<file path="src/rtl/adc_channel_scheduler_pkg.sv">
// Shared types and helpers for the ADC channel scheduler.
// Build option PRIORITY_CH0_EN (see adc_channel_scheduler.sv) does not affect this package.
package adc_sched_pkg;

  localparam int ADC_W_DEFAULT = 12;

  typedef enum logic [2:0] {
    IDLE   = 3'd0,
    SETTLE = 3'd1,
    START  = 3'd2,
    WAIT   = 3'd3,
    DONE   = 3'd4
  } sched_state_e;

  // Channel-index width; a single channel still needs one bit.
  function automatic int ch_idx_w(input int n);
    return (n < 2) ? 1 : $clog2(n);
  endfunction

endpackage

</file>
<file path="src/rtl/adc_channel_scheduler_rr_arbiter.sv">
// Combinational round-robin arbiter: nearest requester after ptr wins.
// With PRIORITY_CH0_EN defined, a pending req[0] overrides the rotation.
module rr_arbiter #(
  parameter int NUM_CH = 4,
  parameter int CH_W   = 2
) (
  input  logic [NUM_CH-1:0] req,
  input  logic [CH_W-1:0]   ptr,
  output logic [NUM_CH-1:0] gnt,
  output logic [CH_W-1:0]   idx,
  output logic              any
);

  logic [CH_W:0]       shift_amt;
  logic [2*NUM_CH-1:0] rot;
  int                  off;

  // Doubling req lets one shift express the wrap-around search from ptr+1.
  always_comb begin
    shift_amt = {1'b0, ptr} + (CH_W+1)'(1);
    rot       = {req, req} >> shift_amt;
    off       = 0;
    any       = 1'b0;
    for (int j = NUM_CH - 1; j >= 0; j--) begin
      if (rot[j]) begin
        off = j;
        any = 1'b1;
      end
    end
    idx = CH_W'((int'(ptr) + 1 + off) % NUM_CH);
`ifdef PRIORITY_CH0_EN
    if (req[0]) begin
      idx = '0;
      any = 1'b1;
    end
`endif
  end

  generate
    for (genvar gi = 0; gi < NUM_CH; gi++) begin : g_onehot
      assign gnt[gi] = any && (idx == CH_W'(gi));
    end
  endgenerate

endmodule

</file>
<file path="src/rtl/adc_channel_scheduler.sv">
// Shares one ADC among NUM_CH requesters: arbitrate, settle mux, convert, return tagged result.
// Define PRIORITY_CH0_EN to let channel 0 pre-empt the round-robin order.
module adc_channel_scheduler
  import adc_sched_pkg::*;
#(
  parameter int NUM_CH      = 4,
  parameter int ADC_W       = ADC_W_DEFAULT,
  parameter int SETTLE_CYC  = 16,
  parameter int TIMEOUT_CYC = 1000
) (
  input  logic                          clk,
  input  logic                          rst_n,
  input  logic [NUM_CH-1:0]             req,
  output logic [NUM_CH-1:0]             gnt,
  output logic [ch_idx_w(NUM_CH)-1:0]   adc_ch_sel,
  output logic                          adc_start,
  input  logic                          adc_done,
  input  logic [ADC_W-1:0]              adc_data,
  output logic                          res_valid,
  output logic [ch_idx_w(NUM_CH)-1:0]   res_ch,
  output logic [ADC_W-1:0]              res_data,
  output logic                          timeout_err,
  output logic [ch_idx_w(NUM_CH)-1:0]   err_ch,
  input  logic                          err_clr
);

  localparam int CH_W    = ch_idx_w(NUM_CH);
  localparam int CNT_MAX = (TIMEOUT_CYC > SETTLE_CYC) ? TIMEOUT_CYC : SETTLE_CYC;
  localparam int CNT_W   = $clog2(CNT_MAX + 1);

  localparam logic [CNT_W-1:0] SETTLE_LAST  = CNT_W'(SETTLE_CYC - 1);
  localparam logic [CNT_W-1:0] TIMEOUT_LAST = CNT_W'(TIMEOUT_CYC - 1);
  localparam logic [CH_W-1:0]  PTR_INIT     = CH_W'(NUM_CH - 1);

  sched_state_e      state_reg;
  logic [CNT_W-1:0]  cnt_reg;
  logic [CH_W-1:0]   ptr_reg;

  logic [NUM_CH-1:0] arb_gnt;
  logic [CH_W-1:0]   arb_idx;
  logic              arb_any;

  rr_arbiter #(
    .NUM_CH (NUM_CH),
    .CH_W   (CH_W)
  ) u_arb (
    .req (req),
    .ptr (ptr_reg),
    .gnt (arb_gnt),
    .idx (arb_idx),
    .any (arb_any)
  );

  // adc_ch_sel doubles as the registered winner for the whole conversion.
  always_ff @(posedge clk or negedge rst_n) begin
    if (!rst_n) begin
      state_reg   <= IDLE;
      cnt_reg     <= '0;
      ptr_reg     <= PTR_INIT;
      gnt         <= '0;
      adc_ch_sel  <= '0;
      adc_start   <= 1'b0;
      res_valid   <= 1'b0;
      res_ch      <= '0;
      res_data    <= '0;
      timeout_err <= 1'b0;
      err_ch      <= '0;
    end else begin
      adc_start <= 1'b0;
      res_valid <= 1'b0;
      // A timeout set below overrides this clear.
      if (err_clr) timeout_err <= 1'b0;

      case (state_reg)
        IDLE: begin
          if (arb_any) begin
            gnt        <= arb_gnt;
            adc_ch_sel <= arb_idx;
            cnt_reg    <= '0;
            state_reg  <= SETTLE;
          end
        end
        SETTLE: begin
          if (cnt_reg == SETTLE_LAST) begin
            cnt_reg   <= '0;
            adc_start <= 1'b1;
            state_reg <= START;
          end else begin
            cnt_reg <= cnt_reg + CNT_W'(1);
          end
        end
        START: begin
          cnt_reg   <= '0;
          state_reg <= WAIT;
        end
        WAIT: begin
          if (adc_done) begin
            res_valid <= 1'b1;
            res_data  <= adc_data;
            res_ch    <= adc_ch_sel;
            state_reg <= DONE;
          end else if (cnt_reg == TIMEOUT_LAST) begin
            timeout_err <= 1'b1;
            err_ch      <= adc_ch_sel;
            state_reg   <= DONE;
          end else begin
            cnt_reg <= cnt_reg + CNT_W'(1);
          end
        end
        DONE: begin
          gnt       <= '0;
          state_reg <= IDLE;
`ifdef PRIORITY_CH0_EN
          if (adc_ch_sel != '0) ptr_reg <= adc_ch_sel;
`else
          ptr_reg <= adc_ch_sel;
`endif
        end
        default: state_reg <= IDLE;
      endcase
    end
  end

endmodule
</file>
<file path="config.mk">
export PLATFORM = asap7
export DESIGN_NAME = adc_channel_scheduler
export DESIGN_NICKNAME = d
export VERILOG_FILES = /design/src/rtl/adc_channel_scheduler_pkg.sv /design/src/rtl/adc_channel_scheduler_rr_arbiter.sv /design/src/rtl/adc_channel_scheduler.sv
export SDC_FILE = /design/constraint.sdc
export NUM_CORES = 1
export LEC_CHECK = 0
export ABC_AREA = 1
export BUFFER_PORTS_ARGS = -buffer_cell BUFx2_ASAP7_75t_R
export CAP_MARGIN = 20
export CORE_UTILIZATION = 60
export CORNER = TC
export DETAILED_ROUTE_END_ITERATION = 10
export PLACE_DENSITY = 0.81
export SYNTH_ARGS = -nofsm -noshare
export SYNTH_HDL_FRONTEND = slang
export SYNTH_SLANG_ARGS = --single-unit
</file>
<file path="constraint.sdc">
# times in ps, capacitances in fF
create_clock -name clk -period 560 [get_ports clk]
set_clock_uncertainty 10 [all_clocks]
set_input_delay 0 -clock clk [delete_from_list [all_inputs] [get_ports clk]]
set_output_delay 0 -clock clk [all_outputs]
set_load 1 [all_outputs]
</file>
; Word-level counts from Yosys, hierarchy flattened
; Cells that the tools add are included.
[totals]
ff_bits = 40
output_inout_bits = 25
elab_cells = 73
in_bits = 20
[op_classes]
addsub = 4
n_reduce_logical = 14
n_eq_ne = 14
shift = 1
bitwise_logic = 1
n_mux = 28
[op_table]
columns = cell, count
row1 = 10-bit 2-to-1 mux, 4
row2 = 10-bit one-hot mux with 4 select lines, 1
row3 = 1-bit 2-to-1 mux, 12
row4 = 3-bit 2-to-1 mux, 4
row5 = 3-bit one-hot mux with 4 select lines, 1
row6 = 10-bit by 1-bit adder with 10-bit output (second input constant), 1
row7 = 10-bit equality test (second input constant), 1
row8 = 10-bit by 4-bit equality test with 1-bit output (second input constant), 1
row9 = 2-bit 2-to-1 mux, 4
row10 = 4-bit one-hot mux with 2 select lines, 1
row11 = 8-bit by 3-bit right shift with 4-bit output, 1
row12 = 3-bit by 2-bit equality test with 1-bit output (second input constant), 2
row13 = 2-bit inequality test (second input constant), 3
row14 = 2-bit AND reduction, 3
row15 = 3-bit AND reduction, 2
row16 = 2-bit equality test (second input constant), 2
row17 = 1-bit logical AND, 4
row18 = 4-bit 2-to-1 mux, 1
row19 = 4-bit AND reduction, 1
row20 = 4-bit nonzero test, 1
row21 = 2-bit by 1-bit adder with 3-bit output (second input constant), 1
row22 = 3-bit by 1-bit equality test with 1-bit output (second input constant), 1
row23 = 3-bit equality test (second input constant), 1
row24 = 3-bit zero test, 1
row25 = 8 further kinds, 8

; Logic depth before layout (Yosys ltp)
; Gate-level depths: netlist (run 1).
[depth]
ltp_word = 11
mapped_depth = 12
mapped_depth_nobuf = 12

; Hierarchy
; A second synthesis (run 1) with hierarchy kept.
[hier_totals]
cells_unflattened = 309
hier_area_um2 = 40.751
[modules_own_cells]
columns = mod, seq_area_each_um2, cells_each, n_inst, area_each_um2
row1 = adc_channel_scheduler, 15.163, 232, 1, 32.076
row2 = rr_arbiter, 0.000, 77, 1, 8.675

; Worst setup path before layout (run 1)
; OpenSTA, ideal clock, no wires.
[synth_timing]
kind = register -> register
start = reg ptr_reg[0]
end = reg cnt_reg[2]
stages_incl_launch_ff = 13
setup_time_ps = 28.6
n_path_buf = 2
arrival_time_ps = 293.8
setup_slack_ps = 227.5
period_less_slack_ps = 332.5
t_required_ps = 521.4
cell_sequence = DFFASRHQNx1 BUFx12f AND2x4 OAI21x1 NAND2x2 NOR2x2 INVx3 NOR2x2 NAND2x2 INVx4 NOR2x2 BUFx12f OAI21x1
[synth_between]
elab_chain_cells = 8
[synth_rtl]
columns = item, line_no
row1 = "start, declared", adc_channel_scheduler.sv:37  ; logic [CH_W-1:0] ptr_reg;
row2 = "start signal, assigned", adc_channel_scheduler.sv:116  ; ptr_reg <= adc_ch_sel;
row3 = 2-bit by 1-bit adder with 3-bit output (*), adc_channel_scheduler_rr_arbiter.sv:20  ; shift_amt = {1'b0, ptr} + (CH_W+1)'(1);
row4 = 8-bit by 3-bit right shift with 4-bit output (*), adc_channel_scheduler_rr_arbiter.sv:21  ; rot = {req, req} >> shift_amt;
row5 = 1-bit 2-to-1 mux (3 in a row), adc_channel_scheduler_rr_arbiter.sv:25  ; if (rot[j]) begin
row6 = 1-bit 2-to-1 mux (*), adc_channel_scheduler_rr_arbiter.sv:25
row7 = 2-bit by 1-bit inequality test with 1-bit output (no line) (*), --
row8 = 4-bit AND reduction (no line) (*), --
row9 = "end signal, assigned", adc_channel_scheduler.sv:89  ; cnt_reg <= cnt_reg + CNT_W'(1);
row10 = "end signal, assigned", adc_channel_scheduler.sv:107  ; cnt_reg <= cnt_reg + CNT_W'(1);
row11 = "end, declared", adc_channel_scheduler.sv:36  ; logic [CNT_W-1:0] cnt_reg;
; Mark *: on every way between the ends. The rest lies on a longest branch, timed or not.
; A chain may end at the register's enable or synchronous reset.

; Worst setup path after layout (run 1)
[layout_timing]
start = reg ptr_reg[1]
end = reg cnt_reg[8]
; Same word-level chain as after synthesis.

==> flow_summary_export.csv, run 1 <==
group,metric,value,unit
sta,timing.final.max_slew_violations,0,
finish,diodes,0,
cts,htreeDepth,2,
cts,cts_tree,"done",
cts,clk_latency,56,ps
hold_path,whs_path_depth,4,
route,via_per_inst,5.99,
floorplan,die_height,9.85,um
worst_setup_path,path_class,"reg -> reg",
route,routed_wl,737,um
worst_setup_path,cp-start-kind,"flip-flop",
yosys,synth_top_area_share,41.0,%
floorplan,die_w,9.85,um
yosys,synth_seq_area_share,41.0,%
cts,cts_root_buf,"BUFx2",
floorplan,ios,45,
finish,drive_above_1_share,34.9,%
finish,regArea,15.2,um^2
sta,period_needed,409,ps
grt,overflow,0,
floorplan,rows,28,
place,dpl_cell_area,42.5,um^2
power_and_ir_drop,p_leak,33.4,nW
floorplan,core,58.8,um^2
worst_setup_path,cp-end-kind,"flip-flop",
place,place_congestion,0.550,
worst_setup_path,cpMaxStageDelayCell,"DFFASRHQNx1",
sta,period_share,73.0,%
finish,multiInputGateArea,18.3,um^2
yosys,synth.top_cells.by_area,"DFFASRHQNx1 41%, OAI21x1 9.2%, NAND2x1 6.4%",
cts,clock_path_buffers,2,
route,drt-pass1-iter-count,3,
route,vias,2823,
worst_setup_path,cp.required,585,ps
grt,grt_pass1_vias,2595,
yosys,ys_dominant_reg_cell,"DFFASRHQNx1",
finish,largest_reg_flops,12,
cts,numCtsBuffers,5,
grt,grtUsageTotal,9.84,%
run_status,status,"complete, no violations",
finish,syn_to_final_growth,27.9,%
grt,grt_first_pass_wirelength,1240,um
worst_setup_path,worst_r2r_path_depth,11,
sta,hold_viol_final,0,
worst_setup_path,worst_path_most_repeated_cell,"NOR2x2",
yosys,avgSynthCellArea,0.134,um^2
worst_setup_path,r2r_slack,151,ps
hold_path,min_path_type,"in -> reg",
yosys,synth.distinct_cells,31,
worst_setup_path,slowest_delay,123,ps
place,place_ws,160,ps
yosys,async_reset_ff_share,100,%
yosys,ys_ff_latch,40,
yosys,synthCells,275,
sta,max_freq,2440,MHz
finish,fin_nets,434,
worst_setup_path,worstPathMaxFanout,15,
sta,grt_setup_unrepaired,"false",
worst_setup_path,arrival,435,ps
sta,relSlewSlack,47.2,%
route,drt-initial-drc-count,22,
finish,design_area,47.3,um^2
place,dp_hpwl,478,um
place,port_buffers,44,
cts,clk_pin_slew,43,ps
sta,setup_ws,151,ps
floorplan,dieArea,97.0,um^2
yosys,yosys.area.top_type,"DFFASRHQNx1",
route,wire_per_inst,1.56,um
worst_setup_path,crit_chain,"INVx5 -> OAI21x1 -> NAND2x2 -> NOR2x2 -> INVx3 -> NOR2x2 -> NAND2x2 -> INVx4 -> NOR2x2 -> NAND2x1 -> OAI21x1",
route,postRouteAntennaNets,0,
power_and_ir_drop,power,0.463,mW
run,cap_violations,0,
yosys,syn_area,37.0,um^2
power_and_ir_drop,vdd_drop_max,0.00265,V
yosys,yosysWarningCount,1,
power_and_ir_drop,power_density,9800,nW/um^2
finish,num-fill-cells,297,
route,drc,0,
sta,setup_viol,0,
sta,setup_tns,0,ps
sta,worstMarginPinSlew,169,ps
floorplan,initial_utilization,62.9,%
grt,grt_max_degree,39,
cts,clock_sinks,40,
[worst max-delay path, delay by kind of cell (launching register included)]
kind,cells,cell delay (ps)
flops,1,123
simple gates,6,139
compound gates,2,34
buf+inv,3,72
[cell type report]
type	instances	area share [%]
clock buffer	5	0.771
clock inverter	3	0.586
inverter	50	4.93
multi-input combinational	175	38.7
sequential	40	32.1
tap	56	3.45
tie	40	3.70
timing repair buffer	102	15.8
[worst paths after layout]
| path | endpoint | startpoint |
|---|---|---|
| min in group asynchronous | ptr_reg[1] | rst_n |
| setup / recovery | cnt_reg[8] | ptr_reg[1] |
| hold reg to reg | cnt_reg[9] | cnt_reg[9] |
| setup reg to reg | cnt_reg[8] | ptr_reg[1] |
| hold / removal | res_ch[1] | adc_done |
| max in group asynchronous | res_data[4] | rst_n |
[power by group]
part / internal [mW] / switching [mW] / total [mW]
Clock: 0.0121 / 0.0312 / 0.0433
Combinational: 0.116 / 0.172 / 0.287
Sequential: 0.109 / 0.0239 / 0.133
Total: 0.236 / 0.227 / 0.463
[layer usage]
metal  up-vias  wire length [um]  global-route usage [%]
M5           0                28                    2.73
M2        1491               237                    20.9
M4          38                70                    2.58
M1        1108                 -                       -
M3         186               399                    21.4
M6           0                 0                       0
M7           -                 0                       0
[placed cells by master (no fill, tap or decap)]
cell type / n
AND5x1: 1
NAND2x2: 4
INVx2: 1
BUFx2: 106
NOR2x1: 24
NAND3x1: 3
OR4x1: 1
INVx5: 1
OAI21x1: 29
NOR2x2: 5
AO21x1: 19
INVx3: 2
AND2x4: 1
TIEHIx1: 40
AO32x1: 1
DFFASRHQNx1: 40
INVx4: 2
AND3x1: 18
BUFx3: 1
INVx1: 46
AND4x1: 1
INVx6: 1
AND2x2: 8
OA21x2: 3
AOI21x1: 14
XNOR2x2: 2
OAI22x1: 4
OR2x2: 2
NAND2x1: 27
OR3x1: 2
XOR2x2: 6
[cell usage after synthesis (5+ instances only)]
cell type and count:
AND2x2 8, XOR2x2 6, AOI21x1 14, NOR2x2 5
OAI21x1 29, NOR2x1 24, AND3x1 18, DFFASRHQNx1 40
NAND2x1 27, INVx1 46, BUFx2 6, AO21x1 19
[per-stage QoR]
stage	hold slack, ps	cells	utilization [%]
after detailed placement	3.95	406	72.3
after global placement	3.72	406	72.3
final	4.78	471	80.4
after floorplan	-36.7	314	-
after global routing	2.93	471	80.4
after CTS	1.69	471	80.4
[what timing repair did]
action / in CTS / in global routing
setup endpoints to repair: 0 / 0
gates resized for setup: 0 / 0
endpoints found under the hold margin: 58 / 0
hold buffers: 57 / 0
setup buffers: 0 / 0
[cells by family (layout without fill, tap and decap cells)]
group | Yosys count | count (layout) | synth area share [%]
buffers and inverters | 59 | 160 | 9.31
flip-flops | 40 | 40 | 41.0
other | 1 | 40 | 0.118
AO/OA/AOI/OAI | 70 | 70 | 20.8
AND/OR/NAND/NOR | 97 | 97 | 25.3
XOR/XNOR | 8 | 8 | 3.47
No activity file was read; power rests on OpenSTA's default activity.
==> run 2: changes to the inputs <==
- CORE_UTILIZATION: 60 -> 57
- PLACE_DENSITY: 0.81 -> 0.77
- clock period: 560 -> 400 ps (I/O delays scaled with it)
==> flow_summary_export.csv, run 2 (synthesis gave the netlist of run 1 again) <==
group,metric,value,unit
grt,overflow,0,
floorplan,dieArea,101,um^2
floorplan,die_height,10.1,um
sta,setup_viol,0,
route,routed_wl,687,um
sta,hold_viol_final,0,
cts,clock_sinks,40,
grt,grtUsageTotal,8.85,%
cts,clk_pin_slew,37,ps
power_and_ir_drop,vdd_drop_max,0.00378,V
sta,max_freq,2750,MHz
route,postRouteAntennaNets,0,
cts,cts_tree,"done",
grt,grt_pass1_vias,2663,
finish,multiInputGateArea,18.3,um^2
worst_setup_path,crit_family,"simple AND/OR/NAND/NOR gates",
finish,fin_nets,427,
place,placed_cells,412,
grt,grt_first_pass_wirelength,1150,um
sta,relSlewSlack,68.4,%
route,wire_per_inst,1.47,um
finish,mostFrequentLayoutCells,"95 x BUFx2, 46 x INVx1, 40 x DFFASRHQNx1, 40 x TIEHIx1, 29 x OAI21x1",
run,cap_violations,0,
cts,cts_root_buf,"BUFx2",
finish,fin_cells,466,
route,drt-pass1-iter-count,4,
cts,clk_latency,54,ps
cts,htreeDepth,2,
worst_setup_path,cp.required,437,ps
sta,timing.final.max_slew_violations,0,
cts,clock_path_buffers,2,
sta,period_needed,363,ps
sta,setup_tns,0,ps
floorplan,ios,45,
worst_setup_path,worstPathMaxFanout,14,
hold_path,min_path_type,"in -> async",
finish,regArea,15.2,um^2
grt,grt_max_degree,23,
floorplan,die_w,10.1,um
route,via_per_inst,5.92,
finish,post-route-util,75.5,%
route,drc,0,
power_and_ir_drop,power_density,13900,nW/um^2
worst_setup_path,arrival,400,ps
sta,period_share,90.7,%
worst_setup_path,cp-end-kind,"flip-flop",
cts,numCtsBuffers,5,
finish,drive_above_1_share,33.8,%
finish,diodes,0,
sta,grt_setup_unrepaired,"false",
finish,design_area,47.3,um^2
place,dp_hpwl,479,um
worst_setup_path,cp-start-kind,"flip-flop",
place,port_buffers,44,
floorplan,initial_utilization,59.1,%
finish,syn_to_final_growth,27.9,%
finish,largest_reg_flops,12,
cts,postCtsSetupRepairBufs,0,
worst_setup_path,crit_chain,"BUFx6f -> INVx2 -> NAND2x1 -> AOI21x1 -> NOR2x1 -> NAND2x2 -> NOR2x2 -> NAND2x2 -> INVx4 -> NOR2x2 -> BUFx3 -> OAI22x1",
route,vias,2759,
floorplan,core,62.6,um^2
worst_setup_path,slowest_delay,66,ps
place,place_congestion,0.581,
power_and_ir_drop,power,0.658,mW
worst_setup_path,timing.critical_path.buf_inv,4,
power_and_ir_drop,p_leak,33.7,nW
finish,final_common_cell,"BUFx2",
run_status,status,"complete, no violations",
worst_setup_path,cpMaxStageDelayCell,"DFFASRHQNx1",
sta,worstMarginPinSlew,101,ps
place,dpl_cell_area,43.0,um^2
finish,num-fill-cells,357,
worst_setup_path,path_class,"reg -> reg",
floorplan,rows,29,
route,drt-initial-drc-count,53,
## run 2: worst paths after layout
kind / depth (start not counted) / start / slack (ps) / end
setup reg to reg: 12 / ptr_reg[0] / 37 / cnt_reg[6]
hold / removal: 5 / rst_n / 0.4 / state_reg[2]
setup / recovery: 12 / ptr_reg[0] / 37 / cnt_reg[6]
hold reg to reg: 1 / cnt_reg[9] / 50 / cnt_reg[9]
max in group asynchronous: 5 / rst_n / 319 / ptr_reg[0]
min in group clk: 6 / err_clr / 5 / timeout_err
## run 2: worst min-delay path, cell delays in order
cell and delay (ps):
BUFx2 13, BUFx2 15, BUFx2 15, BUFx2 19, BUFx3 38
## run 2: power breakdown
part	switching [mW]	internal [mW]	leakage, nW
Combinational	0.245	0.158	26.2
Clock	0.0379	0.0419	1.19
Sequential	0.0228	0.152	6.36
Total	0.305	0.352	33.7
## run 2: what timing repair did
action / 4_1_cts / 5_1_grt
hold endpoints to repair: 58 / 0
resized for setup: 0 / 0
hold buffers: 46 / 0
## run 2: through the flow
stage | setup WS (ps) | hold WS [ps]
floorplan | 67.5 | -36.7
global placement | 48.7 | 3.14
detailed placement | 44.9 | 3.90
CTS | 38.6 | 0.491
global route | 22.1 | 0.595
finish | 37.0 | 0.396
## run 2: metal layers
metal	share of wire (%)	global-route usage [%]	wire [um]	vias to the layer above
M3	50	18.5	343	147
M7	0	0	0	-
M1	-	-	-	1094
M6	0	0	0	0
M5	3.8	3.11	26	0
M2	36	18.8	246	1489
M4	10	2.78	70	29
## run 2: cell type report
cell class / instances / area share [%]
sequential: 40 / 32.1
timing repair buffer: 95 / 14.9
tie: 40 / 3.70
multi-input combinational: 175 / 38.8
tap: 58 / 3.58
clock buffer: 8 / 2.01
inverter: 50 / 4.94
==> run 3: changes to the inputs <==
- GPL_TIMING_DRIVEN: default -> 0
==> flow_summary_export.csv, run 3 (synthesis gave the netlist of run 1 again) <==
group,metric,value,unit
sta,worstMarginPinSlew,161,ps
route,routed_wl,681,um
grt,grtUsageTotal,8.87,%
sta,setup_tns,0,ps
worst_setup_path,cp.required,439,ps
cts,htreeDepth,2,
hold_path,min_path_type,"in -> async",
sta,max_freq,2760,MHz
worst_setup_path,path_class,"reg -> reg",
finish,mostFrequentLayoutCells,"104 x BUFx2, 46 x INVx1, 40 x DFFASRHQNx1, 40 x TIEHIx1, 29 x OAI21x1",
run,cap_violations,0,
finish,fin_nets,434,
route,vias,2753,
power_and_ir_drop,p_sw,0.310,mW
floorplan,initial_utilization,59.1,%
worst_setup_path,reg2reg_to,"cnt_reg[1]",
power_and_ir_drop,internal_power,0.355,mW
route,drt-pass1-iter-count,3,
power_and_ir_drop,power_density,13900,nW/um^2
cts,postCtsSetupRepairBufs,0,
finish,final_common_cell,"BUFx2",
cts,clock_sinks,40,
power_and_ir_drop,p_leak,34.8,nW
sta,timing.final.max_slew_violations,0,
floorplan,ios,45,
sta,grt_setup_unrepaired,"false",
sta,hold_viol_final,0,
place,dp_hpwl,481,um
floorplan,die_w,10.1,um
worst_setup_path,r2r-start,"ptr_reg[0]",
cts,numCtsBuffers,5,
cts,clk_latency,54,ps
sta,relSlewSlack,49.7,%
grt,grt_max_degree,39,
finish,diodes,0,
cts,clk_pin_slew,36,ps
grt,grt_first_pass_wirelength,1150,um
route,drt-initial-drc-count,24,
worst_setup_path,worstPathMaxFanout,10,
worst_setup_path,cp-start-kind,"flip-flop",
power_and_ir_drop,power,0.665,mW
place,place_congestion,0.574,
cts,cts_root_buf,"BUFx2",
grt,overflow,0,
sta,period_share,90.5,%
floorplan,die_height,10.1,um
worst_setup_path,cp-end-kind,"flip-flop",
finish,syn_to_final_growth,29.7,%
route,drc,0,
worst_setup_path,worst_r2r_path_depth,11,
power_and_ir_drop,comb_power_share,63.1,%
power_and_ir_drop,vdd_drop_max,0.00353,V
route,postRouteAntennaNets,0,
cts,clock_path_buffers,2,
finish,num-fill-cells,342,
finish,largest_reg_flops,12,
sta,setup_viol,0,
place,port_buffers,43,
route,via_per_inst,5.82,
sta,whs,1.01,ps
power_and_ir_drop,p_sw_share,46.7,%
floorplan,dieArea,101,um^2
floorplan,rows,29,
cts,cts_tree,"done",
worst_setup_path,r2r_slack,38,ps
power_and_ir_drop,sequentialPowerShare,26.6,%
finish,drive_above_1_share,34.9,%
sta,period_needed,362,ps
run_status,status,"complete, no violations",
floorplan,core,62.6,um^2
worst_setup_path,arrival,401,ps
route,wire_per_inst,1.44,um
grt,grt_pass1_vias,2617,
cts,cts_resized,0,
power_and_ir_drop,clkPwrFrac,10.3,%
-- run 3: stage by stage --
step	std cells	util [%]	area (um^2)	setup slack, ps
detailed placement	415	69.5	43.5	43.1
CTS	473	76.6	47.9	38.4
floorplan	314	-	38.7	67.5
global placement	415	69.5	43.5	46.2
global route	473	76.6	47.9	23.7
finish	473	76.6	47.9	37.9
-- run 3: what timing repair did --
item,4_1_cts,5_1_grt
endpoints found under the hold margin,58,0
hold buffers,50,0
endpoints found under the setup margin,0,0
-- run 3: power groups by stage --
stage	Clock [mW]	Sequential, mW	Combinational, mW
6_report	0.0687	0.177	0.419
5_1_grt	0.0723	0.179	0.441
4_1_cts	0.0694	0.177	0.420
3_5_place_dp	0	0.180	0.406
3_3_place_gp	0	0.180	0.402
2_1_floorplan	0	0.178	0.341
-- run 3: routing by layer --
layer	up-vias	wire length [um]	global-route usage, %
M1	1108	-	-
M2	1491	248	18.9
M3	124	336	17.9
M4	30	58	2.65
M5	0	37	3.96
M6	0	0	0
M7	-	0	0
-- run 3: layout make-up --
cell class                      instances  area, um^2  share of cell area, %
Clock inverter                          1      0.0729                  0.152
Timing Repair Buffer                   93        6.78                   14.1
Multi-Input combinational cell        175        18.3                   38.2
Tie cell                               40        1.75                   3.65
Buffer                                  9        1.11                   2.31
Tap cell                               58        1.69                   3.53
Sequential cell                        40        15.2                   31.6
Clock buffer                            7       0.714                   1.49
Inverter                               50        2.33                   4.87
-- run 3: worst max-delay path by stage --
stage                     startpoint         end  slack, ps  depth (start not counted)
final                     ptr_reg[0]  cnt_reg[1]         38                         11
after global routing      ptr_reg[0]  cnt_reg[6]         24                         11
after CTS                 ptr_reg[0]  cnt_reg[1]         38                         11
after detailed placement  ptr_reg[0]  cnt_reg[9]         43                         11
after global placement    ptr_reg[0]  cnt_reg[2]         46                         11
after floorplan           ptr_reg[0]  cnt_reg[2]         68                         12
-- run 3: critical path: stages, from the launching register on --
cell and delay [ps]:
DFFASRHQNx1 92, INVx2 38, NAND2x1 21, AOI21x1 17, NOR2x1 23, NAND2x2 30
NOR2x2 19, NAND2x2 17, INVx4 16, NOR2x2 28, BUFx12f 28, OAI22x1 13
